This run uses the IHP SG13G2 PDK with a modified .lib file. The gates' delay, capacitance and power values were changed, so the results differ from those of the original IHP SG13G2. The other PDK files (.lef, .gds, wire RC) are unchanged.

===== config.mk =====
export PLATFORM = ihp-sg13g2
export DESIGN_NAME = game_fsm_ctrl_flat
export DESIGN_NICKNAME = d
export VERILOG_FILES = /design/src/rtl/game_fsm_ctrl_pkg.sv /design/src/rtl/game_fsm_ctrl_if.sv /design/src/rtl/game_fsm_ctrl_btn_edge.sv /design/src/rtl/game_fsm_ctrl.sv /design/src/flat_wrapper.sv
export SDC_FILE = /design/constraint.sdc
export NUM_CORES = 1
export LEC_CHECK = 0
export BUFFER_PORTS_ARGS = -buffer_cell sg13g2_buf_4
export CAP_MARGIN = 40
export CORE_MARGIN = 25
export CORE_UTILIZATION = 45
export CTS_BUF_LIST = sg13g2_buf_2
export CTS_CLUSTER_DIAMETER = 150
export DETAILED_ROUTE_END_ITERATION = 16
export GPL_TIMING_DRIVEN = 0
export LIB_FILES = /design/modified/sg13g2_stdcell_typ_1p20V_25C.lib
export PLACE_DENSITY_LB_ADDON = 0.25
export REMOVE_ABC_BUFFERS = 1
export SYNTH_ARGS = -nofsm -noshare
export SYNTH_HDL_FRONTEND = slang
export SYNTH_HIERARCHICAL = 1
export SYNTH_SLANG_ARGS = --single-unit

===== constraint.sdc =====
create_clock -name clk -period 0.9 [get_ports clk]
set_clock_uncertainty 0.1 [all_clocks]
set_input_delay 0.045 -clock clk [delete_from_list [all_inputs] [get_ports clk]]
set_output_delay 0.045 -clock clk [all_outputs]
set_load 0.01 [all_outputs]

===== src/rtl/game_fsm_ctrl_pkg.sv =====
//------------------------------------------------------------------------------
// Module   : game_pkg
// Purpose  : Shared definitions for the brick-breaker game-flow controller:
//            game status codes, the FSM state type and a width helper.
// Ports    : none (package)
// Revision : 1.0 - initial release
//------------------------------------------------------------------------------
`default_nettype none

package game_pkg;

  localparam int GS_W = 3;

  localparam logic [GS_W-1:0] GS_IDLE        = 3'd0;
  localparam logic [GS_W-1:0] GS_SERVE       = 3'd1;
  localparam logic [GS_W-1:0] GS_PLAY        = 3'd2;
  localparam logic [GS_W-1:0] GS_PAUSE       = 3'd3;
  localparam logic [GS_W-1:0] GS_LEVEL_CLEAR = 3'd4;
  localparam logic [GS_W-1:0] GS_GAME_OVER   = 3'd5;
  localparam logic [GS_W-1:0] GS_WIN         = 3'd6;

  typedef enum logic [GS_W-1:0] {
    ST_IDLE        = GS_IDLE,
    ST_SERVE       = GS_SERVE,
    ST_PLAY        = GS_PLAY,
    ST_PAUSE       = GS_PAUSE,
    ST_LEVEL_CLEAR = GS_LEVEL_CLEAR,
    ST_GAME_OVER   = GS_GAME_OVER,
    ST_WIN         = GS_WIN
  } state_t;

  // max(1, $clog2(n)): a counter for a single level still needs one bit.
  function automatic int clog2_min1(input int n);
    return (n <= 2) ? 1 : $clog2(n);
  endfunction

endpackage

`default_nettype wire


===== src/rtl/game_fsm_ctrl_if.sv =====
//------------------------------------------------------------------------------
// Module   : game_fsm_ctrl_if
// Purpose  : Bundles the game controller's event inputs and status outputs.
// Ports    : master - drives start_btn, pause_btn, frame_tick, strike_brick,
//                     fall_down; observes status outputs.
//            slave  - the controller side (inverse directions).
// Revision : 1.0 - initial release
//------------------------------------------------------------------------------
`default_nettype none

interface game_fsm_ctrl_if
  import game_pkg::*;
#(
  parameter int LIVES   = 3,
  parameter int LEVELS  = 2,
  parameter int BRICKS  = 4,
  parameter int SCORE_W = 16
) ();

  localparam int c_liv_w = $clog2(LIVES + 1);
  localparam int c_lvl_w = clog2_min1(LEVELS);
  localparam int c_brk_w = $clog2(BRICKS + 1);

  logic               start_btn;
  logic               pause_btn;
  logic               frame_tick;
  logic               strike_brick;
  logic               fall_down;
  logic [GS_W-1:0]    game_status;
  logic [c_liv_w-1:0] lives_left;
  logic [c_lvl_w-1:0] level;
  logic [c_brk_w-1:0] bricks_left;
  logic [SCORE_W-1:0] score;
  logic               ball_reset;
  logic               ball_en;

  modport master (
    output start_btn, pause_btn, frame_tick, strike_brick, fall_down,
    input  game_status, lives_left, level, bricks_left, score,
           ball_reset, ball_en
  );

  modport slave (
    input  start_btn, pause_btn, frame_tick, strike_brick, fall_down,
    output game_status, lives_left, level, bricks_left, score,
           ball_reset, ball_en
  );

endinterface

`default_nettype wire


===== src/rtl/game_fsm_ctrl_btn_edge.sv =====
//------------------------------------------------------------------------------
// Module   : btn_edge
// Purpose  : Single-bit rising-edge detector; a held button yields one event.
// Ports    : clk, rst_n (async active-low), btn (clk-synchronous level),
//            rise (combinational, high for the first cycle btn is high).
// Revision : 1.0 - initial release
//------------------------------------------------------------------------------
`default_nettype none

module btn_edge (
  input  logic clk,
  input  logic rst_n,
  input  logic btn,
  output logic rise
);

  logic r_prev;

  always_ff @(posedge clk or negedge rst_n) begin
    if (!rst_n) r_prev <= 1'b0;
    else        r_prev <= btn;
  end

  assign rise = btn & ~r_prev;

endmodule

`default_nettype wire


===== src/rtl/game_fsm_ctrl.sv =====
//------------------------------------------------------------------------------
// Module   : game_fsm_ctrl
// Purpose  : Brick-breaker game-flow controller: lives, levels, brick count,
//            saturating score, serve delay and button edge handling.
// Ports    : clk   - system clock
//            rst_n - asynchronous active-low reset
//            bus   - slave side of game_fsm_ctrl_if (button levels, frame
//                    tick, strike/fall pulses in; status, lives, level,
//                    bricks, score, ball_reset, ball_en out)
// Revision : 1.0 - initial release
//------------------------------------------------------------------------------
`default_nettype none

module game_fsm_ctrl
  import game_pkg::*;
#(
  parameter int LIVES        = 3,
  parameter int LEVELS       = 2,
  parameter int BRICKS       = 4,
  parameter int BRICK_PTS    = 10,
  parameter int SCORE_W      = 16,
  parameter int SERVE_FRAMES = 2
) (
  input logic            clk,
  input logic            rst_n,
  game_fsm_ctrl_if.slave bus
);

  localparam int c_liv_w = $clog2(LIVES + 1);
  localparam int c_lvl_w = clog2_min1(LEVELS);
  localparam int c_brk_w = $clog2(BRICKS + 1);
  localparam int c_cnt_w = $clog2(SERVE_FRAMES + 1);
  // Wide enough that the addition can never wrap, whatever BRICK_PTS is.
  localparam int c_sum_w = SCORE_W + 32;

  state_t             r_state,      w_state_nxt;
  logic [c_liv_w-1:0] r_lives,      w_lives_nxt;
  logic [c_lvl_w-1:0] r_level,      w_level_nxt;
  logic [c_brk_w-1:0] r_bricks,     w_bricks_nxt;
  logic [SCORE_W-1:0] r_score,      w_score_nxt;
  logic               r_ball_reset, w_ball_reset_nxt;
  logic [c_cnt_w-1:0] r_cnt,        w_cnt_nxt;

  logic               w_start_rise;
  logic               w_pause_rise;
  logic [c_sum_w-1:0] w_sum;
  logic [SCORE_W-1:0] w_score_inc;
  logic               w_frames_done;
  logic [c_cnt_w-1:0] w_cnt_step;
  logic               w_last_brick;

  btn_edge u_start_edge (
    .clk  (clk),
    .rst_n(rst_n),
    .btn  (bus.start_btn),
    .rise (w_start_rise)
  );

  btn_edge u_pause_edge (
    .clk  (clk),
    .rst_n(rst_n),
    .btn  (bus.pause_btn),
    .rise (w_pause_rise)
  );

  assign w_sum       = c_sum_w'(r_score) + c_sum_w'(BRICK_PTS);
  assign w_score_inc = (|w_sum[c_sum_w-1:SCORE_W]) ? {SCORE_W{1'b1}}
                                                   : w_sum[SCORE_W-1:0];

  // The counter holds ticks already seen, so this tick completes the delay.
  assign w_frames_done = bus.frame_tick && (r_cnt == c_cnt_w'(SERVE_FRAMES - 1));
  assign w_cnt_step    = bus.frame_tick ? r_cnt + c_cnt_w'(1) : r_cnt;
  assign w_last_brick  = bus.strike_brick && (r_bricks == c_brk_w'(1));

  always_ff @(posedge clk or negedge rst_n) begin
    if (!rst_n) begin
      r_state      <= ST_IDLE;
      r_lives      <= c_liv_w'(LIVES);
      r_level      <= '0;
      r_bricks     <= c_brk_w'(BRICKS);
      r_score      <= '0;
      r_ball_reset <= 1'b0;
      r_cnt        <= '0;
    end else begin
      r_state      <= w_state_nxt;
      r_lives      <= w_lives_nxt;
      r_level      <= w_level_nxt;
      r_bricks     <= w_bricks_nxt;
      r_score      <= w_score_nxt;
      r_ball_reset <= w_ball_reset_nxt;
      r_cnt        <= w_cnt_nxt;
    end
  end

  always_comb begin
    w_state_nxt      = r_state;
    w_lives_nxt      = r_lives;
    w_level_nxt      = r_level;
    w_bricks_nxt     = r_bricks;
    w_score_nxt      = r_score;
    w_ball_reset_nxt = 1'b0;
    w_cnt_nxt        = r_cnt;

    case (r_state)
      ST_IDLE: begin
        if (w_start_rise) begin
          w_lives_nxt      = c_liv_w'(LIVES);
          w_level_nxt      = '0;
          w_bricks_nxt     = c_brk_w'(BRICKS);
          w_score_nxt      = '0;
          w_ball_reset_nxt = 1'b1;
          w_state_nxt      = ST_SERVE;
        end
      end

      ST_SERVE: begin
        w_cnt_nxt = w_cnt_step;
        if (w_frames_done) w_state_nxt = ST_PLAY;
      end

      ST_PLAY: begin
        // Any strike is scored, even when a fall or pause wins the cycle.
        if (bus.strike_brick) begin
          w_score_nxt  = w_score_inc;
          w_bricks_nxt = r_bricks - c_brk_w'(1);
        end
        if (w_last_brick) begin
          w_state_nxt = (r_level == c_lvl_w'(LEVELS - 1)) ? ST_WIN : ST_LEVEL_CLEAR;
        end else if (bus.fall_down) begin
          w_lives_nxt = r_lives - c_liv_w'(1);
          if (r_lives == c_liv_w'(1)) begin
            w_state_nxt = ST_GAME_OVER;
          end else begin
            w_ball_reset_nxt = 1'b1;
            w_state_nxt      = ST_SERVE;
          end
        end else if (w_pause_rise) begin
          w_state_nxt = ST_PAUSE;
        end
      end

      ST_PAUSE: begin
        if (w_pause_rise) w_state_nxt = ST_PLAY;
      end

      ST_LEVEL_CLEAR: begin
        w_cnt_nxt = w_cnt_step;
        if (w_frames_done) begin
          w_level_nxt      = r_level + c_lvl_w'(1);
          w_bricks_nxt     = c_brk_w'(BRICKS);
          w_ball_reset_nxt = 1'b1;
          w_state_nxt      = ST_SERVE;
        end
      end

      ST_GAME_OVER, ST_WIN: begin
        if (w_start_rise) w_state_nxt = ST_IDLE;
      end

      default: w_state_nxt = ST_IDLE;
    endcase

    if (w_state_nxt != r_state) w_cnt_nxt = '0;
  end

  assign bus.game_status = r_state;
  assign bus.lives_left  = r_lives;
  assign bus.level       = r_level;
  assign bus.bricks_left = r_bricks;
  assign bus.score       = r_score;
  assign bus.ball_reset  = r_ball_reset;
  assign bus.ball_en     = (r_state == ST_PLAY);

endmodule

`default_nettype wire


===== src/flat_wrapper.sv =====
// flat-port wrapper written by rule: the top's interface ports become plain ports
module game_fsm_ctrl_flat import game_pkg::*;
#(
  parameter int LIVES        = 3,
  parameter int LEVELS       = 2,
  parameter int BRICKS       = 4,
  parameter int BRICK_PTS    = 10,
  parameter int SCORE_W      = 16,
  parameter int SERVE_FRAMES = 2
)
  (clk, rst_n, bus_start_btn, bus_pause_btn, bus_frame_tick, bus_strike_brick, bus_fall_down, bus_game_status, bus_lives_left, bus_level, bus_bricks_left, bus_score, bus_ball_reset, bus_ball_en);
  game_fsm_ctrl_if #(.LIVES(LIVES), .LEVELS(LEVELS), .BRICKS(BRICKS), .SCORE_W(SCORE_W)) bus_i ();
  input logic clk;
  input logic rst_n;
  input wire logic [$bits(bus_i.start_btn)-1:0] bus_start_btn;
  input wire logic [$bits(bus_i.pause_btn)-1:0] bus_pause_btn;
  input wire logic [$bits(bus_i.frame_tick)-1:0] bus_frame_tick;
  input wire logic [$bits(bus_i.strike_brick)-1:0] bus_strike_brick;
  input wire logic [$bits(bus_i.fall_down)-1:0] bus_fall_down;
  output wire logic [$bits(bus_i.game_status)-1:0] bus_game_status;
  output wire logic [$bits(bus_i.lives_left)-1:0] bus_lives_left;
  output wire logic [$bits(bus_i.level)-1:0] bus_level;
  output wire logic [$bits(bus_i.bricks_left)-1:0] bus_bricks_left;
  output wire logic [$bits(bus_i.score)-1:0] bus_score;
  output wire logic [$bits(bus_i.ball_reset)-1:0] bus_ball_reset;
  output wire logic [$bits(bus_i.ball_en)-1:0] bus_ball_en;
  assign bus_i.start_btn = bus_start_btn;
  assign bus_i.pause_btn = bus_pause_btn;
  assign bus_i.frame_tick = bus_frame_tick;
  assign bus_i.strike_brick = bus_strike_brick;
  assign bus_i.fall_down = bus_fall_down;
  assign bus_game_status = bus_i.game_status;
  assign bus_lives_left = bus_i.lives_left;
  assign bus_level = bus_i.level;
  assign bus_bricks_left = bus_i.bricks_left;
  assign bus_score = bus_i.score;
  assign bus_ball_reset = bus_i.ball_reset;
  assign bus_ball_en = bus_i.ball_en;
  game_fsm_ctrl #(.LIVES(LIVES), .LEVELS(LEVELS), .BRICKS(BRICKS), .BRICK_PTS(BRICK_PTS), .SCORE_W(SCORE_W), .SERVE_FRAMES(SERVE_FRAMES)) u_core (.clk(clk), .rst_n(rst_n), .bus(bus_i));
endmodule

===== ihp-sg13g2_excerpts/config.mk =====
# Some lines of ihp-sg13g2/config.mk
# A value set with ?= is a default, which the design's own settings replace.
export DONT_USE_CELLS += \
sg13g2_lgcp_1 \
sg13g2_sighold \
sg13g2_slgcp_1 \
sg13g2_dfrbp_2
export MIN_ROUTING_LAYER    ?= Metal2
export MAX_ROUTING_LAYER    ?= Metal5

===== ihp-sg13g2_excerpts/tech.lef =====
# Some lines of ihp-sg13g2/lef/sg13g2_tech.lef
LAYER Metal1
  TYPE ROUTING ;
  DIRECTION HORIZONTAL ;
  PITCH 0.42 ;
  WIDTH 0.16 ;
END Metal1
LAYER Metal2
  TYPE ROUTING ;
  DIRECTION VERTICAL ;
  PITCH 0.48 ;
  WIDTH 0.20 ;
END Metal2
LAYER Metal3
  TYPE ROUTING ;
  DIRECTION HORIZONTAL ;
  PITCH 0.42 ;
  WIDTH 0.20 ;
END Metal3
LAYER Metal4
  TYPE ROUTING ;
  DIRECTION VERTICAL ;
  PITCH 0.48 ;
  WIDTH 0.20 ;
END Metal4
LAYER Metal5
  TYPE ROUTING ;
  DIRECTION HORIZONTAL ;
  PITCH 0.42 ;
  WIDTH 0.20 ;
END Metal5
# Some lines of ihp-sg13g2/lef/sg13g2_stdcell.lef
SITE CoreSite
  CLASS CORE ;
  SIZE 0.48 BY 3.78 ;
END CoreSite

===== ihp-sg13g2_excerpts/setRC.tcl =====
# Some lines of ihp-sg13g2/setRC.tcl
# Resistance in kohm and capacitance in pF, per um of wire. Final timing uses extracted values instead.
set_layer_rc -layer Metal2 -resistance 2.53519E-03 -capacitance 1.69121E-04
set_layer_rc -layer Metal3 -resistance 1.54329E-03 -capacitance 1.82832E-04
set_layer_rc -layer Metal4 -resistance 6.31424E-04 -capacitance 1.66454E-04
set_layer_rc -layer Metal5 -resistance 6.84051E-04 -capacitance 8.57431E-05
set_wire_rc -signal -resistance 2.07259E-03 -capacitance 1.73072E-04
set_wire_rc -clock -resistance 2.48603E-03 -capacitance 1.44812E-04

===== ihp-sg13g2_excerpts/modified/cells.lib =====
/* modified .lib (not the original values) */
/* Excerpt of the modified library that the flow read. It holds, for a selection of cell families,
   the type with the most total area after synthesis of run 1. It also covers part of the worst
   setup path after layout of run 1. Delay tables are given for some arcs of that path, cut to the
   rows and columns near its slews and loads. Where several tables fit an arc's edges, the slowest
   sets its delay; tables that set no delay on this path are left out. The other tables are samples,
   cut to their first index points. Other cells, attributes and tables are omitted. */
/* /design/modified/sg13g2_stdcell_typ_1p20V_25C.lib (modified) */
library (sg13g2_stdcell_typ_1p20V_25C) {
  delay_model : table_lookup;
  capacitive_load_unit (1,pf);
  leakage_power_unit : "1pW";
  time_unit : "1ns";
  voltage_unit : "1V";
  nom_voltage : 1.2;
  power_lut_template (POWER_7x7ds1) {
    variable_1 : input_transition_time;
    variable_2 : total_output_net_capacitance;
  }
  lu_table_template (TIMING_DELAY_7x7ds1) {
    variable_1 : input_net_transition;
    variable_2 : total_output_net_capacitance;
  }
  power_lut_template (passive_POWER_7x1ds1) {
    variable_1 : input_transition_time;
  }
  cell (sg13g2_a21oi_1) {
    area : 9.072;
    cell_leakage_power : 66.3967;
    pin (Y) {
      direction : "output";
      function : "!((A1*A2)+B1)";
      timing () {
        related_pin : "A1";
        timing_sense : negative_unate;
        timing_type : combinational;
        cell_rise (TIMING_DELAY_7x7ds1) {
          index_1 ("0.0186, 0.0966");
          index_2 ("0.001, 0.0234, 0.039");
          values ( \
            "0.045972, 0.175129, 0.263361", \
            "0.0711948, 0.206939, 0.295587" \
          );
        }
      }
    }
    pin (A1) {
      direction : "input";
      capacitance : 0.00319476;
    }
    pin (A2) {
      direction : "input";
      capacitance : 0.00323246;
    }
    pin (B1) {
      direction : "input";
      capacitance : 0.00305099;
    }
  }
  cell (sg13g2_and4_1) {
    area : 14.5152;
    cell_leakage_power : 82.0309;
    pin (X) {
      direction : "output";
      function : "(A*B*C*D)";
      timing () {
        related_pin : "A";
        timing_sense : positive_unate;
        timing_type : combinational;
        cell_rise (TIMING_DELAY_7x7ds1) {
          index_1 ("0.0186, 0.0966, 0.174");
          index_2 ("0.001, 0.0234");
          values ( \
            "0.0841994, 0.145521", \
            "0.106456, 0.168286", \
            "0.124634, 0.187142" \
          );
        }
      }
    }
    pin (A) {
      direction : "input";
      capacitance : 0.00175363;
    }
    pin (B) {
      direction : "input";
      capacitance : 0.00184688;
    }
    pin (C) {
      direction : "input";
      capacitance : 0.00184348;
    }
    pin (D) {
      direction : "input";
      capacitance : 0.00184937;
    }
  }
  cell (sg13g2_buf_1) {
    area : 7.2576;
    cell_leakage_power : 45.23;
    pin (X) {
      direction : "output";
      function : "A";
    }
    pin (A) {
      direction : "input";
      capacitance : 0.00165227;
    }
  }
  cell (sg13g2_buf_2) {
    area : 9.072;
    pin (X) {
      direction : "output";
      function : "A";
      timing () {
        related_pin : "A";
        timing_sense : positive_unate;
        timing_type : combinational;
        cell_rise (TIMING_DELAY_7x7ds1) {
          index_1 ("0.0186, 0.0966, 0.174");
          index_2 ("0.001, 0.0468");
          values ( \
            "0.0342017, 0.0769832", \
            "0.0570401, 0.100481", \
            "0.0718171, 0.116162" \
          );
        }
      }
    }
    pin (A) {
      direction : "input";
      capacitance : 0.00191206;
    }
  }
  cell (sg13g2_dfrbpq_1) {
    area : 48.9888;
    cell_leakage_power : 423.728;
    pin (Q) {
      direction : "output";
      function : "IQ";
      timing () {
        related_pin : "CLK";
        timing_sense : non_unate;
        timing_type : rising_edge;
        cell_rise (TIMING_DELAY_7x7ds1) {
          index_1 ("0.0186, 0.0966, 0.174");
          index_2 ("0.001, 0.0234");
          values ( \
            "0.0953503, 0.135149", \
            "0.118269, 0.158418", \
            "0.133927, 0.174003" \
          );
        }
      }
    }
    pin (CLK) {
      direction : "input";
      capacitance : 0.00299125;
      internal_power () {
        rise_power (passive_POWER_7x1ds1) {
          index_1 ("0.0186, 0.0966, 0.174");
          values ( \
            "0.0110468, 0.0106605, 0.0106869" \
          );
        }
      }
    }
    pin (D) {
      direction : "input";
      capacitance : 0.00153319;
    }
    pin (RESET_B) {
      direction : "input";
      capacitance : 0.00549359;
    }
    ff (IQ,IQN) {
      clear : "RESET_B'";
      clocked_on : "CLK";
      next_state : "D";
    }
  }
  cell (sg13g2_dlygate4sd3_1) {
    area : 16.3296;
    pin (X) {
      direction : "output";
      function : "A";
      timing () {
        related_pin : "A";
        timing_sense : positive_unate;
        timing_type : combinational;
        cell_rise (TIMING_DELAY_7x7ds1) {
          index_1 ("0.0186, 0.0966, 0.174");
          index_2 ("0.001, 0.0234, 0.039");
          values ( \
            "0.210481, 0.258003, 0.285357", \
            "0.235258, 0.282803, 0.310108", \
            "0.253561, 0.301055, 0.328479" \
          );
        }
      }
    }
    pin (A) {
      direction : "input";
      capacitance : 0.00109628;
    }
  }
  cell (sg13g2_inv_1) {
    area : 5.4432;
    cell_leakage_power : 26.4613;
    pin (Y) {
      direction : "output";
      function : "!(A)";
      timing () {
        related_pin : "A";
        timing_sense : negative_unate;
        timing_type : combinational;
        cell_rise (TIMING_DELAY_7x7ds1) {
          index_1 ("0.0186, 0.0966");
          index_2 ("0.001, 0.0234");
          values ( \
            "0.0135727, 0.056032", \
            "0.02629, 0.0840701" \
          );
        }
      }
    }
    pin (A) {
      direction : "input";
      capacitance : 0.00206456;
    }
  }
  cell (sg13g2_mux2_1) {
    area : 18.144;
    cell_leakage_power : 167.511;
    pin (X) {
      direction : "output";
      function : "(!S*A0)+(S*A1)";
      timing () {
        related_pin : "A0";
        timing_sense : positive_unate;
        timing_type : combinational;
        cell_rise (TIMING_DELAY_7x7ds1) {
          index_1 ("0.0186, 0.0966");
          index_2 ("0.001, 0.0234, 0.039");
          values ( \
            "0.0528785, 0.100146, 0.129856", \
            "0.0766482, 0.124138, 0.153913" \
          );
        }
      }
    }
    pin (A0) {
      direction : "input";
      capacitance : 0.00291958;
    }
    pin (A1) {
      direction : "input";
      capacitance : 0.00302884;
    }
    pin (S) {
      direction : "input";
      capacitance : 0.00530283;
    }
  }
  cell (sg13g2_nand2_1) {
    area : 7.2576;
    pin (Y) {
      direction : "output";
      function : "!(A*B)";
      timing () {
        related_pin : "B";
        timing_sense : negative_unate;
        timing_type : combinational;
        cell_fall (TIMING_DELAY_7x7ds1) {
          index_1 ("0.0186, 0.0966");
          index_2 ("0.001, 0.0234");
          values ( \
            "0.0210365, 0.076905", \
            "0.0358166, 0.099036" \
          );
        }
      }
    }
    pin (A) {
      direction : "input";
      capacitance : 0.00253962;
    }
    pin (B) {
      direction : "input";
      capacitance : 0.00262075;
    }
  }
  cell (sg13g2_nand2b_1) {
    area : 9.072;
    cell_leakage_power : 81.0293;
    pin (Y) {
      direction : "output";
      function : "!(!A_N*B)";
    }
    pin (A_N) {
      direction : "input";
      capacitance : 0.00197312;
    }
    pin (B) {
      direction : "input";
      capacitance : 0.00266233;
    }
  }
  cell (sg13g2_nor2_1) {
    area : 7.2576;
    cell_leakage_power : 59.7049;
    pin (Y) {
      direction : "output";
      function : "!(A+B)";
      timing () {
        related_pin : "B";
        timing_sense : negative_unate;
        timing_type : combinational;
        cell_rise (TIMING_DELAY_7x7ds1) {
          index_1 ("0.0186, 0.0966");
          index_2 ("0.001, 0.0234");
          values ( \
            "0.0265828, 0.125913", \
            "0.0437387, 0.152391" \
          );
        }
      }
      internal_power () {
        related_pin : "B";
        rise_power (POWER_7x7ds1) {
          index_1 ("0.0186, 0.0966, 0.174");
          index_2 ("0.001, 0.0234");
          values ( \
            "0.00382171, 0.00453653", \
            "0.00367899, 0.00410317", \
            "0.00394263, 0.00406532" \
          );
        }
      }
    }
    pin (A) {
      direction : "input";
      capacitance : 0.00264539;
    }
    pin (B) {
      direction : "input";
      capacitance : 0.00253958;
    }
  }
  cell (sg13g2_o21ai_1) {
    area : 9.072;
    cell_leakage_power : 73.4512;
    pin (Y) {
      direction : "output";
      function : "!((A1+A2)*B1)";
      timing () {
        related_pin : "B1";
        timing_sense : negative_unate;
        timing_type : combinational;
        when : "(!A1 * A2)";
        cell_fall (TIMING_DELAY_7x7ds1) {
          index_1 ("0.0186, 0.0966, 0.174");
          index_2 ("0.001, 0.0234");
          values ( \
            "0.0259526, 0.106608", \
            "0.0436209, 0.140169", \
            "0.053003, 0.168859" \
          );
        }
      }
      internal_power () {
        related_pin : "B1";
        rise_power (POWER_7x7ds1) {
          index_1 ("0.0186, 0.0966, 0.174");
          index_2 ("0.001, 0.0234");
          values ( \
            "0.00167436, 0.0021821", \
            "0.00152273, 0.00194875", \
            "0.00166932, 0.00180573" \
          );
        }
      }
    }
    pin (A1) {
      direction : "input";
      capacitance : 0.0032704;
    }
    pin (A2) {
      direction : "input";
      capacitance : 0.00324038;
    }
    pin (B1) {
      direction : "input";
      capacitance : 0.00311334;
    }
  }
  cell (sg13g2_or2_1) {
    area : 9.072;
    cell_leakage_power : 64.3412;
    pin (X) {
      direction : "output";
      function : "(A+B)";
      timing () {
        related_pin : "A";
        timing_sense : positive_unate;
        timing_type : combinational;
        cell_rise (TIMING_DELAY_7x7ds1) {
          index_1 ("0.0186, 0.0966, 0.174");
          index_2 ("0.001, 0.0234");
          values ( \
            "0.0434024, 0.0942026", \
            "0.0720184, 0.123222", \
            "0.0904727, 0.142345" \
          );
        }
      }
    }
    pin (A) {
      direction : "input";
      capacitance : 0.00234531;
    }
    pin (B) {
      direction : "input";
      capacitance : 0.00218226;
    }
  }
  cell (sg13g2_xnor2_1) {
    area : 14.5152;
    cell_leakage_power : 111.017;
    pin (Y) {
      direction : "output";
      function : "!(A^B)";
      timing () {
        related_pin : "A";
        timing_sense : non_unate;
        timing_type : combinational;
        cell_rise (TIMING_DELAY_7x7ds1) {
          index_1 ("0.0186, 0.0966");
          index_2 ("0.001, 0.0234");
          values ( \
            "0.0315497, 0.108121", \
            "0.0475239, 0.126778" \
          );
        }
      }
    }
    pin (A) {
      direction : "input";
      capacitance : 0.00466609;
    }
    pin (B) {
      direction : "input";
      capacitance : 0.0042233;
    }
  }
}

(results with the modified .lib)
---- Cells and area after synthesis of run 1, for the excerpt's cell types ----
instances and area
  library cell      number  area of all instances (µm²)
  dfrbpq_1          30      1469.7
  nor2_1            20      145.2
  o21ai_1           16      145.2
  a21oi_1           12      108.9
  nand2b_1          10      90.7
  nand2_1           12      87.1
  inv_1             15      81.6
  mux2_1            3       54.4
  buf_1             7       50.8
  and4_1            3       43.5
  xnor2_1           3       43.5
  or2_1             3       27.2
  other types (18)  68      820.0
  total             202     3167.8

---- Worst setup path after layout of run 1, arc by arc ----
With extracted wires. A load is pins plus wire; the timer also models wire resistance, so a delay can differ from the table's value at that load.
launch
  path kind ............................... input -> register
  arrival at the input port ............... 0.0450 ns
arc by arc
  library cell   arc       transitions   wire delay to the input (ns)  input transition (ns)  load capacitance (pF)  cell delay (ns)
  dlygate4sd3_1  A -> X    rise -> rise  0.0000                        0.0000                 0.0039                 0.2108
  buf_4          A -> X    rise -> rise  0.0000                        0.0230                 0.0066                 0.0474
  nor2b_2        B_N -> Y  rise -> rise  0.0000                        0.0149                 0.0277                 0.1165
  mux2_1         A0 -> X   rise -> rise  0.0006                        0.0958                 0.0070                 0.0892
  nand2_1        B -> Y    rise -> fall  0.0001                        0.0306                 0.0170                 0.0640
  nor2_1         B -> Y    fall -> rise  0.0002                        0.0692                 0.0099                 0.0793
  buf_2          A -> X    rise -> rise  0.0001                        0.0769                 0.0441                 0.0917
  nand3b_1       A_N -> Y  rise -> rise  0.0005                        0.0604                 0.0039                 0.0487
  o21ai_1        B1 -> Y   rise -> fall  0.0000                        0.0256                 0.0018                 0.0303
end of the path
  arrival time ............................ 0.8246 ns
  required time ........................... 0.8618 ns
  slack ................................... 0.0373 ns

(results with the modified .lib)
==> results of run 1 <==
-- final cells by class --
type	instances	area, um^2	area share
Multi-Input combinational cell	148	1530	0.378
Inverter	15	83.5	0.0206
Timing Repair Buffer	77	865	0.214
Clock buffer	9	81.6	0.0202
Clock inverter	2	14.5	0.00358
Sequential cell	30	1470	0.364
-- per-layer routing --
layer	wire length [um]	share of wire	vias to the layer above
Metal1	-	-	890
Metal3	2880	0.44	28
Metal4	125	0.019	0
Metal2	3560	0.54	773
Metal5	0	0	-
-- stage by stage --
step / TNS, ns / utilization
2_1_floorplan: 0 / -
3_3_place_gp: -1.45 / 0.538
3_5_place_dp: -0.341 / 0.554
4_1_cts: 0 / 0.593
5_1_grt: 0 / 0.614
6_report: 0 / 0.614
-- cell families (layout without fill, tap and decap cells) --
| family | Yosys count | count (layout) | share of synthesized area |
|---|---|---|---|
| buffers and inverters | 24 | 103 | 0.0567 |
| xor gates and xnor gates | 4 | 4 | 0.0183 |
| and+or+nand+nor | 98 | 98 | 0.302 |
| AOI/OAI and AO/OA | 43 | 43 | 0.142 |
| DFF | 30 | 30 | 0.464 |
| muxes | 3 | 3 | 0.0172 |
-- sequential cells by signal (all words and copies together) (netlist names) --
name / count
u_core/bus.lives_left: 2
u_core/u_pause_edge/r_prev: 1
u_core/u_start_edge/r_prev: 1
u_core/bus.level: 1
u_core/bus.game_status: 3
u_core/bus.score: 16
u_core/bus.bricks_left: 3
u_core/r_cnt: 2
u_core/bus.ball_reset: 1
-- placed cells by master, fill, tap and decap left out, drive strengths merged --
cell type / synthesis / routed
a21o: 4 / 4
a21oi: 13 / 13
a221oi: 6 / 6
a22oi: 4 / 4
and2: 4 / 4
and3: 2 / 2
and4: 3 / 3
buf: 9 / 81
dfrbpq: 30 / 30
dlygate4sd3: 0 / 5
inv: 15 / 17
mux2: 3 / 3
nand2: 12 / 12
nand2b: 10 / 10
nand3: 6 / 6
nand3b: 4 / 4
nand4: 7 / 7
nor2: 20 / 20
nor2b: 10 / 10
nor3: 12 / 12
nor4: 4 / 4
o21ai: 16 / 16
or2: 4 / 4
xnor2: 3 / 3
xor2: 1 / 1
-- power groups by stage --
| stage | Sequential [mW] | Clock [mW] | Combinational, mW |
|---|---|---|---|
| floorplan | 2.42 | 0 | 0.826 |
| global placement | 2.44 | 0 | 1.33 |
| detailed placement | 2.34 | 0 | 1.52 |
| CTS | 2.33 | 0.575 | 1.58 |
| global route | 2.38 | 0.635 | 1.82 |
| finish | 2.35 | 0.559 | 1.65 |
-- timing repair --
item / CTS / global route
pin swaps: 3 / 6
hold buffers: 5 / 0
endpoints found under the hold margin: 8 / 0
gates resized for setup: 2 / 9
setup buffers: 10 / 16
setup endpoints to repair: 14 / 20
-- worst paths after layout --
path / slack, ns / cells after the start / endpoint
min in group asynchronous: 0.22 / 3 / u_core/bus.score[8]
worst min-delay path: 0.07 / 6 / u_core/bus.bricks_left[0]
max in group asynchronous: 0.14 / 5 / u_core/bus.lives_left[0]
worst max register to register: 0.05 / 5 / u_core/bus.score[4]
worst min register to register: 0.09 / 2 / u_core/bus.score[3]
worst max-delay path: 0.04 / 9 / u_core/bus.lives_left[1]
-- worst reg2reg max path: cells and delay by family, from the launching register on --
kind,cells,stage delay (ns)
and+or+nand+nor,3,0.29
AOI/OAI and AO/OA,1,0.16
DFF,1,0.14
buffers and inverters,1,0.06
-- cell usage after synthesis, types with 4 or more instances --
master | n | area share
a21o_1 | 4 | 0.016
a21oi_1 | 12 | 0.034
a221oi_1 | 6 | 0.027
a22oi_1 | 4 | 0.014
and2_1 | 4 | 0.011
buf_1 | 7 | 0.016
dfrbpq_1 | 30 | 0.46
inv_1 | 15 | 0.026
nand2_1 | 12 | 0.027
nand2b_1 | 10 | 0.029
nand3_1 | 6 | 0.017
nand3b_1 | 4 | 0.016
nand4_1 | 7 | 0.024
nor2_1 | 20 | 0.046
nor2b_1 | 7 | 0.020
nor3_1 | 9 | 0.026
o21ai_1 | 16 | 0.046
==> results.py, run 1 <==
metrics = {
    "global_route": {
        "antenna_found_initial": 0,
        "grt_overflow": 0,
        "grt_pass1_vias": 1584,
        "busiest_layer": "Metal2",
        "grt_util_metal2": 0.131,
        "grt_pass1_wl_mm": 10.1,
        "metal3_usage": 0.0807,
        "grt_usage": 0.0515,
        "grt_max_degree": 9,
        "grtUsagemetal4": 0,
    },
    "setup_path": {
        "path_max_fanout": 8,
        "worstPathRequired_ns": 0.86,
        "start_kind": "input port",
        "rr_startpoint": "u_core/bus.game_status[2]",
        "crit_family": "buffers and inverters",
        "crit_arrival_ns": 0.82,
        "critPathCaptureType": "flop",
        "critPathSlowestCell": "dlygate4sd3_1",
        "crit_buf_inv": 3,
        "crit_start": "bus_start_btn",
        "max_stage_delay_ns": 0.21,
        "worstPathCellList": "dlygate4sd3_1 > buf_4 > nor2b_2 > mux2_1 > nand2_1 > nor2_1 > buf_2 > nand3b_1 > o21ai_1",
        "critPathKind": "in -> reg",
    },
    "floorplan": {
        "well_tap_count": 0,
        "die_x_um": 134,
        "die_height_um": 134,
        "ioPinCount": 34,
        "die_area_um2": 17900,
        "coreArea_um2": 6590,
        "initial_utilization": 0.481,
        "core.rowCount": 21,
    },
    "timing": {
        "drv_fanout": 0,
        "setup_viol": 0,
        "drv_slew": 0,
        "finalCriticalPeriod_ns": 0.863,
        "rsz0062_at_grt": "no",
        "period_share": 0.959,
        "setup_ws_ns": 0.0373,
        "slew_headroom": 0.911,
        "hold_ws_ns": 0.0665,
        "max_freq_ghz": 1.16,
        "tightest_slew_ns": 0.223,
        "timing_hold_violations_final": 0,
    },
    "synthesis": {
        "ys_ff_latch": 30,
        "ys_seq_area_frac": 0.464,
        "synth_top_flop_cell": "dfrbpq_1",
        "yosysWarnings": 6,
        "synth_area_um2": 3170,
        "synth_area_per_cell_um2": 15.7,
        "synthDistinctLibCells": 30,
        "syn_inst": 202,
    },
    "placed_design": {
        "io_buffers": 33,
        "placed_area_um2": 3650,
        "hpwlAfterDp_mm": 4.79,
        "place_ws_ns": -0.0556,
        "place.gp.congestion": 0.503,
        "dp.cells": 240,
    },
    "routing": {
        "wl_mm": 6.57,
        "drc": 0,
        "vias": 1691,
        "ant_nets": 0,
        "drt-initial-drc-count": 121,
        "vias_per_cell": 6.02,
        "first_pass_iters": 4,
        "post_drt_wl_per_cell_um": 23.4,
    },
    "layout": {
        "final_area_um2": 4050,
        "antenna_cells": 0,
        "final_nets": 288,
        "syn_to_final_growth_pct": 27.8,
        "stdcell_count": 281,
        "fillers": 369,
        "drive_gt1_frac": 0.238,
    },
    "job": {
        "max-cap-violations": 0,
    },
    "power_and_ir_drop": {
        "comb_power_share": 0.362,
        "pwr-share-seq": 0.515,
        "p_sw_frac": 0.263,
        "power_density_nw_per_um2": 1130,
        "power.net_switching_mw": 1.20,
        "vdd_ir_drop_max_v": 0.00923,
        "p_int_mw": 3.36,
        "power_mw": 4.56,
        "p_leak_nw": 142,
        "p_clk_frac": 0.123,
    },
    "min_path": {
        "hp-class": "in -> reg",
        "holdCritStartpoint": "bus_strike_brick",
    },
    "clock_tree": {
        "worstSkewPairLatency_ns": 0.13,
        "clkTransAtPathRegs_ns": 0.03,
        "h-tree-depth": 3,
        "clockRootBuffer": "buf_2",
        "cts.sinks": 30,
        "numCtsBuffers": 9,
        "cts_tree": "done",
        "cts_buffer_depth": 2,
    },
    "outcome": {
        "status": "completed",
    },
}
(Power assumes the default switching activity.)
==> run 2: changes to the inputs <==
--- a/config.mk
+++ b/config.mk
@@ -9,5 +9,5 @@
 export CAP_MARGIN = 40
 export CORE_MARGIN = 25
-export CORE_UTILIZATION = 45
+export CORE_UTILIZATION = 31
 export CTS_BUF_LIST = sg13g2_buf_2
 export CTS_CLUSTER_DIAMETER = 150
==> constraint.sdc (replaced) <==
create_clock -name clk -period 0.9 [get_ports clk]
set_clock_uncertainty 0.1 [all_clocks]
set_input_delay 0 -clock clk [delete_from_list [all_inputs] [get_ports clk]]
set_output_delay 0 -clock clk [all_outputs]
set_load 0.01 [all_outputs]
(results with the modified .lib)
==> run 2 against run 1 <==
  * Utilization fell by 20 points
  * Maximum frequency is 0.15% lower
  * Sequential share of layout area is 0.14 points lower
  * Wire length up 5.3%
  * Via count up 1.2%
  * Cell count unchanged
  * Sequential cell count is the same
  * Count of clock-buffer cells in the layout unchanged
  * Die area up 27%
  * Critical path type is now reg -> reg
  * Largest power group unchanged
==> results.py, run 2 (synthesis gave the netlist of run 1 again) <==
metrics = {
    "timing": {
        "setup_viol": 0,
        "finalCriticalPeriod_ns": 0.864,
        "drv_fanout": 0,
        "setup_ws_ns": 0.0360,
        "tightest_slew_ns": 0.185,
        "max_freq_ghz": 1.16,
        "timing_hold_violations_final": 0,
        "period_share": 0.960,
        "drv_slew": 0,
        "slew_headroom": 0.926,
        "fin_tns_setup_ns": 0,
    },
    "clock_tree": {
        "clkTransAtPathRegs_ns": 0.04,
        "h-tree-depth": 3,
        "clockRootBuffer": "buf_2",
        "cts.sinks": 30,
        "numCtsBuffers": 9,
        "cts_tree": "done",
        "cts_buffer_depth": 2,
        "worstSkewPairLatency_ns": 0.14,
    },
    "global_route": {
        "antenna_found_initial": 0,
        "grt_max_degree": 9,
        "grt_overflow": 0,
        "grt_usage": 0.0446,
        "grt_pass1_vias": 1777,
        "grt_pass1_wl_mm": 11.0,
    },
    "setup_path": {
        "start_kind": "flop",
        "worstPathCellList": "a21oi_2 > or2_2 > nor3_2 > buf_2 > nand4_1 > a21oi_1",
        "crit_arrival_ns": 0.82,
        "worstPathRequired_ns": 0.86,
        "r2r_cells": 6,
        "critPathSlowestCell": "dfrbpq_1",
        "critPathKind": "reg -> reg",
        "crit_family": "simple AND/OR/NAND/NOR gates",
        "crit_buf_inv": 1,
        "max_stage_delay_ns": 0.15,
        "critPathCaptureType": "flop",
        "rr_endpoint": "u_core/bus.score[15]",
        "reg2reg_slack_ns": 0.04,
        "rr_startpoint": "u_core/bus.score[1]",
        "path_max_fanout": 7,
    },
    "placed_design": {
        "hpwlAfterDp_mm": 5.04,
        "dp.cells": 239,
        "place_ws_ns": -0.129,
        "place.gp.congestion": 0.463,
        "io_buffers": 33,
        "placed_area_um2": 3640,
    },
    "floorplan": {
        "coreArea_um2": 9860,
        "well_tap_count": 0,
        "die_x_um": 151,
        "die_height_um": 151,
        "core.rowCount": 26,
        "die_area_um2": 22800,
        "ioPinCount": 34,
        "initial_utilization": 0.321,
    },
    "layout": {
        "drive_gt1_frac": 0.278,
        "largest_reg_flops": 16,
        "syn_to_final_growth_pct": 28.2,
        "layout_common_cells": "buf_4, dfrbpq_1, buf_2, buf_1, nor2_1",
        "utilization": 0.412,
        "final_nets": 288,
        "stdcell_count": 281,
        "fillers": 631,
        "final_area_um2": 4060,
        "antenna_cells": 0,
        "final_common_cell": "buf_4",
    },
    "routing": {
        "post_drt_wl_per_cell_um": 24.6,
        "ant_nets": 0,
        "wl_metal3_mm": 3.15,
        "routed.top_layer": "Metal4",
        "wl_metal2_mm": 3.61,
        "drc": 0,
        "first_pass_iters": 4,
        "drt-initial-drc-count": 156,
        "route.metal4.wl_um": 151,
        "wl_mm": 6.92,
        "vias_per_cell": 6.09,
        "vias": 1711,
    },
    "power_and_ir_drop": {
        "vdd_ir_drop_max_v": 0.0102,
        "p_int_mw": 3.35,
        "p_clk_frac": 0.125,
        "power.net_switching_mw": 1.22,
        "pwr-share-seq": 0.513,
        "power_density_nw_per_um2": 1130,
        "p_leak_nw": 320,
        "comb_power_share": 0.363,
        "p_sw_frac": 0.267,
    },
    "outcome": {
        "status": "completed",
    },
    "job": {
        "max-cap-violations": 0,
    },
    "min_path": {
        "hp-class": "in -> async",
    },
}
==> run 2: layer usage <==
metal / GRT usage / vias up
Metal1: - / 889
Metal4: 0 / 0
Metal3: 0.0707 / 35
Metal5: 0 / -
Metal2: 0.113 / 787
==> run 2: metrics by stage <==
step | hold slack [ns] | total power [mW]
floorplan | -0.0803 | 3.24
finish | 0.00794 | 4.58
detailed placement | -0.0426 | 3.88
global route | 0.00913 | 4.89
global placement | -0.0434 | 3.82
CTS | 0.0151 | 4.55
==> run 2: power by group through the flow <==
stage               sequential [mW]  clock (mW)  combinational (mW)
finish                         2.35       0.571                1.66
global route                   2.38       0.652                1.86
CTS                            2.33       0.585                1.63
detailed placement             2.35           0                1.54
global placement               2.45           0                1.37
floorplan                      2.42           0               0.826
==> run 2: cell type report <==
type                    count  area (um^2)  share of cell area
repair buffers             77          869               0.214
clock inverters             2         14.5             0.00357
inverters                  15         83.5              0.0206
multi-input cells         148         1540               0.379
clock buffers               9         81.6              0.0201
flip-flops and latches     30         1470               0.362
==> run 2: timing repair <==
item                                    CTS  global route
setup buffers                            18            10
endpoints found under the setup margin   17            21
endpoints found under the hold margin     8             0
pin swaps                                 7             7
hold buffers                              4             0
gates resized for setup                   4            11
==> run 2: how the worst max path moves through the flow <==
stage                              startpoint                       end  slack [ns]  depth (start not counted)
floorplan           u_core/bus.game_status[1]      u_core/bus.score[14]        0.05                          5
global placement    u_core/bus.game_status[0]  u_core/bus.lives_left[1]       -0.18                          6
detailed placement  u_core/bus.game_status[2]      u_core/bus.score[14]       -0.13                          7
CTS                 u_core/bus.game_status[2]       u_core/bus.score[2]      0.0003                          8
global route        u_core/bus.game_status[0]      u_core/bus.score[15]       -0.01                          8
finish                    u_core/bus.score[1]      u_core/bus.score[15]        0.04                          6
==> run 3: changes to the inputs <==
- CAP_MARGIN: 40 -> not set
- CORE_UTILIZATION: 31 -> 25
(results with the modified .lib)
==> run 3 against run 2 <==
  * Clock power shrank 3.5%
  * Sequential power is essentially flat
  * Critical endpoint is now u_core/bus.score[14]
  * Power fell by 0.42%
  * Worst setup slack improved by 0.0013 ns
==> results.py, run 3 (synthesis gave the netlist of run 1 again) <==
metrics = {
    "outcome": {
        "status": "completed",
    },
    "clock_tree": {
        "h-tree-depth": 3,
        "cts.sinks": 30,
        "cts_buffer_depth": 2,
        "numCtsBuffers": 9,
        "clockRootBuffer": "buf_2",
        "worstSkewPairLatency_ns": 0.13,
        "cts_tree": "done",
        "clkTransAtPathRegs_ns": 0.03,
    },
    "setup_path": {
        "cp_common_cell": "nand2b_1",
        "worstPathCellList": "buf_4 > nand2b_1 > buf_2 > or2_1 > nor3_2 > nand2b_1 > a221oi_1",
        "critPathKind": "reg -> reg",
        "critPathSlowestCell": "dfrbpq_1",
        "crit_start": "u_core/bus.game_status[1]",
        "start_kind": "flop",
        "rr_startpoint": "u_core/bus.game_status[1]",
        "crit_buf_inv": 2,
        "reg2reg_slack_ns": 0.04,
        "critPathCaptureType": "flop",
        "max_stage_delay_ns": 0.13,
        "worstPathRequired_ns": 0.85,
        "path_max_fanout": 8,
        "crit_family": "simple AND/OR/NAND/NOR gates",
        "rr_endpoint": "u_core/bus.score[14]",
        "crit_arrival_ns": 0.81,
        "r2r_cells": 7,
    },
    "floorplan": {
        "die_height_um": 163,
        "die_area_um2": 26400,
        "core.rowCount": 29,
        "die_x_um": 163,
        "coreArea_um2": 12300,
        "ioPinCount": 34,
        "initial_utilization": 0.258,
        "well_tap_count": 0,
    },
    "timing": {
        "rsz0062_at_grt": "yes",
        "drv_slew": 0,
        "tightest_slew_ns": 0.211,
        "max_freq_ghz": 1.16,
        "setup_ws_ns": 0.0373,
        "setup_viol": 0,
        "slew_headroom": 0.916,
        "period_share": 0.959,
        "drv_fanout": 0,
        "finalCriticalPeriod_ns": 0.863,
        "timing_hold_violations_final": 0,
    },
    "global_route": {
        "grt_max_degree": 9,
        "grt_usage": 0.0359,
        "grtUsagemetal4": 0,
        "busiest_layer": "Metal2",
        "grt_overflow": 0,
        "grt_pass1_wl_mm": 10.4,
        "grt_util_metal2": 0.0875,
        "metal3_usage": 0.0593,
        "grt_pass1_vias": 1632,
        "antenna_found_initial": 0,
    },
    "routing": {
        "wl_mm": 7.02,
        "vias": 1662,
        "first_pass_iters": 4,
        "drt-initial-drc-count": 99,
        "drc": 0,
        "ant_nets": 0,
        "post_drt_wl_per_cell_um": 24.2,
        "vias_per_cell": 5.73,
    },
    "placed_design": {
        "place_ws_ns": -0.159,
        "place.gp.congestion": 0.499,
        "hpwlAfterDp_mm": 5.26,
        "io_buffers": 33,
    },
    "power_and_ir_drop": {
        "power_mw": 4.56,
        "p_leak_nw": 443,
        "power_density_nw_per_um2": 1100,
        "vdd_ir_drop_max_v": 0.0151,
    },
    "job": {
        "max-cap-violations": 0,
    },
    "layout": {
        "syn_to_final_growth_pct": 30.2,
        "drive_gt1_frac": 0.245,
        "final_common_cell": "buf_1",
        "final_nets": 297,
        "layout_common_cells": "buf_1, buf_4, dfrbpq_1",
        "antenna_cells": 0,
        "largest_reg_flops": 16,
    },
    "min_path": {
        "hold_end": "u_core/u_start_edge/r_prev",
        "holdCritStartpoint": "bus_start_btn",
        "hp-class": "in -> reg",
        "min_path_cells": 2,
    },
}
[run 3: changes by cell type in the layout (fill, tap and decap cells not counted), sizes merged]
| cell | previous run | this run |
|---|---|---|
| buf | 82 | 89 |
| dlygate4sd3 | 4 | 6 |
[run 3: report_power, final]
part / switching [mW] / internal [mW]
registers: 0.135 / 2.19
logic: 0.750 / 0.926
clock network: 0.314 / 0.237
total: 1.20 / 3.36
[run 3: area by class of cell]
cell class / instances / area, um^2
flip-flops and latches: 30 / 1470
fillers: 847 / 8130
clock buffers: 9 / 81.6
multi-input cells: 148 / 1530
clock inverters: 2 / 14.5
repair buffers: 86 / 945
inverters: 15 / 83.5
[run 3: what timing repair did]
| item | CTS | global route |
|---|---|---|
| gates resized for setup | 3 | 8 |
| endpoints found under the hold margin | 10 | 1 |
| endpoints found under the setup margin | 15 | 14 |
| hold buffers | 5 | 1 |
| pin swaps | 4 | 12 |
| setup buffers | 10 | 23 |
[run 3: how the worst max path moves through the flow]
stage                               end  depth (start not counted)
2_1_floorplan      u_core/bus.score[14]                          5
3_3_place_gp   u_core/bus.lives_left[1]                          6
3_5_place_dp       u_core/bus.score[14]                          8
4_1_cts            u_core/bus.score[14]                          6
5_1_grt            u_core/bus.score[15]                          7
6_report           u_core/bus.score[14]                          7
[run 3: per-stage QoR]
step	util	setup TNS, ns	area, um^2	hold WS [ns]	std cells
4_1_cts	0.319	-0.00701	3910	0.0111	266
6_report	0.337	0	4130	0.0455	290
2_1_floorplan	-	0	3070	-0.0803	193
3_5_place_dp	0.298	-1.06	3650	-0.0423	240
5_1_grt	0.337	-0.00949	4130	0.0237	290
3_3_place_gp	0.289	-1.92	3550	-0.0427	226
[run 3: layer usage]
metal	part of all wire	up-vias	wire (um)
Metal5	0	-	0
Metal1	-	907	-
Metal3	0.44	15	3080
Metal4	0.0071	0	50
Metal2	0.55	740	3890
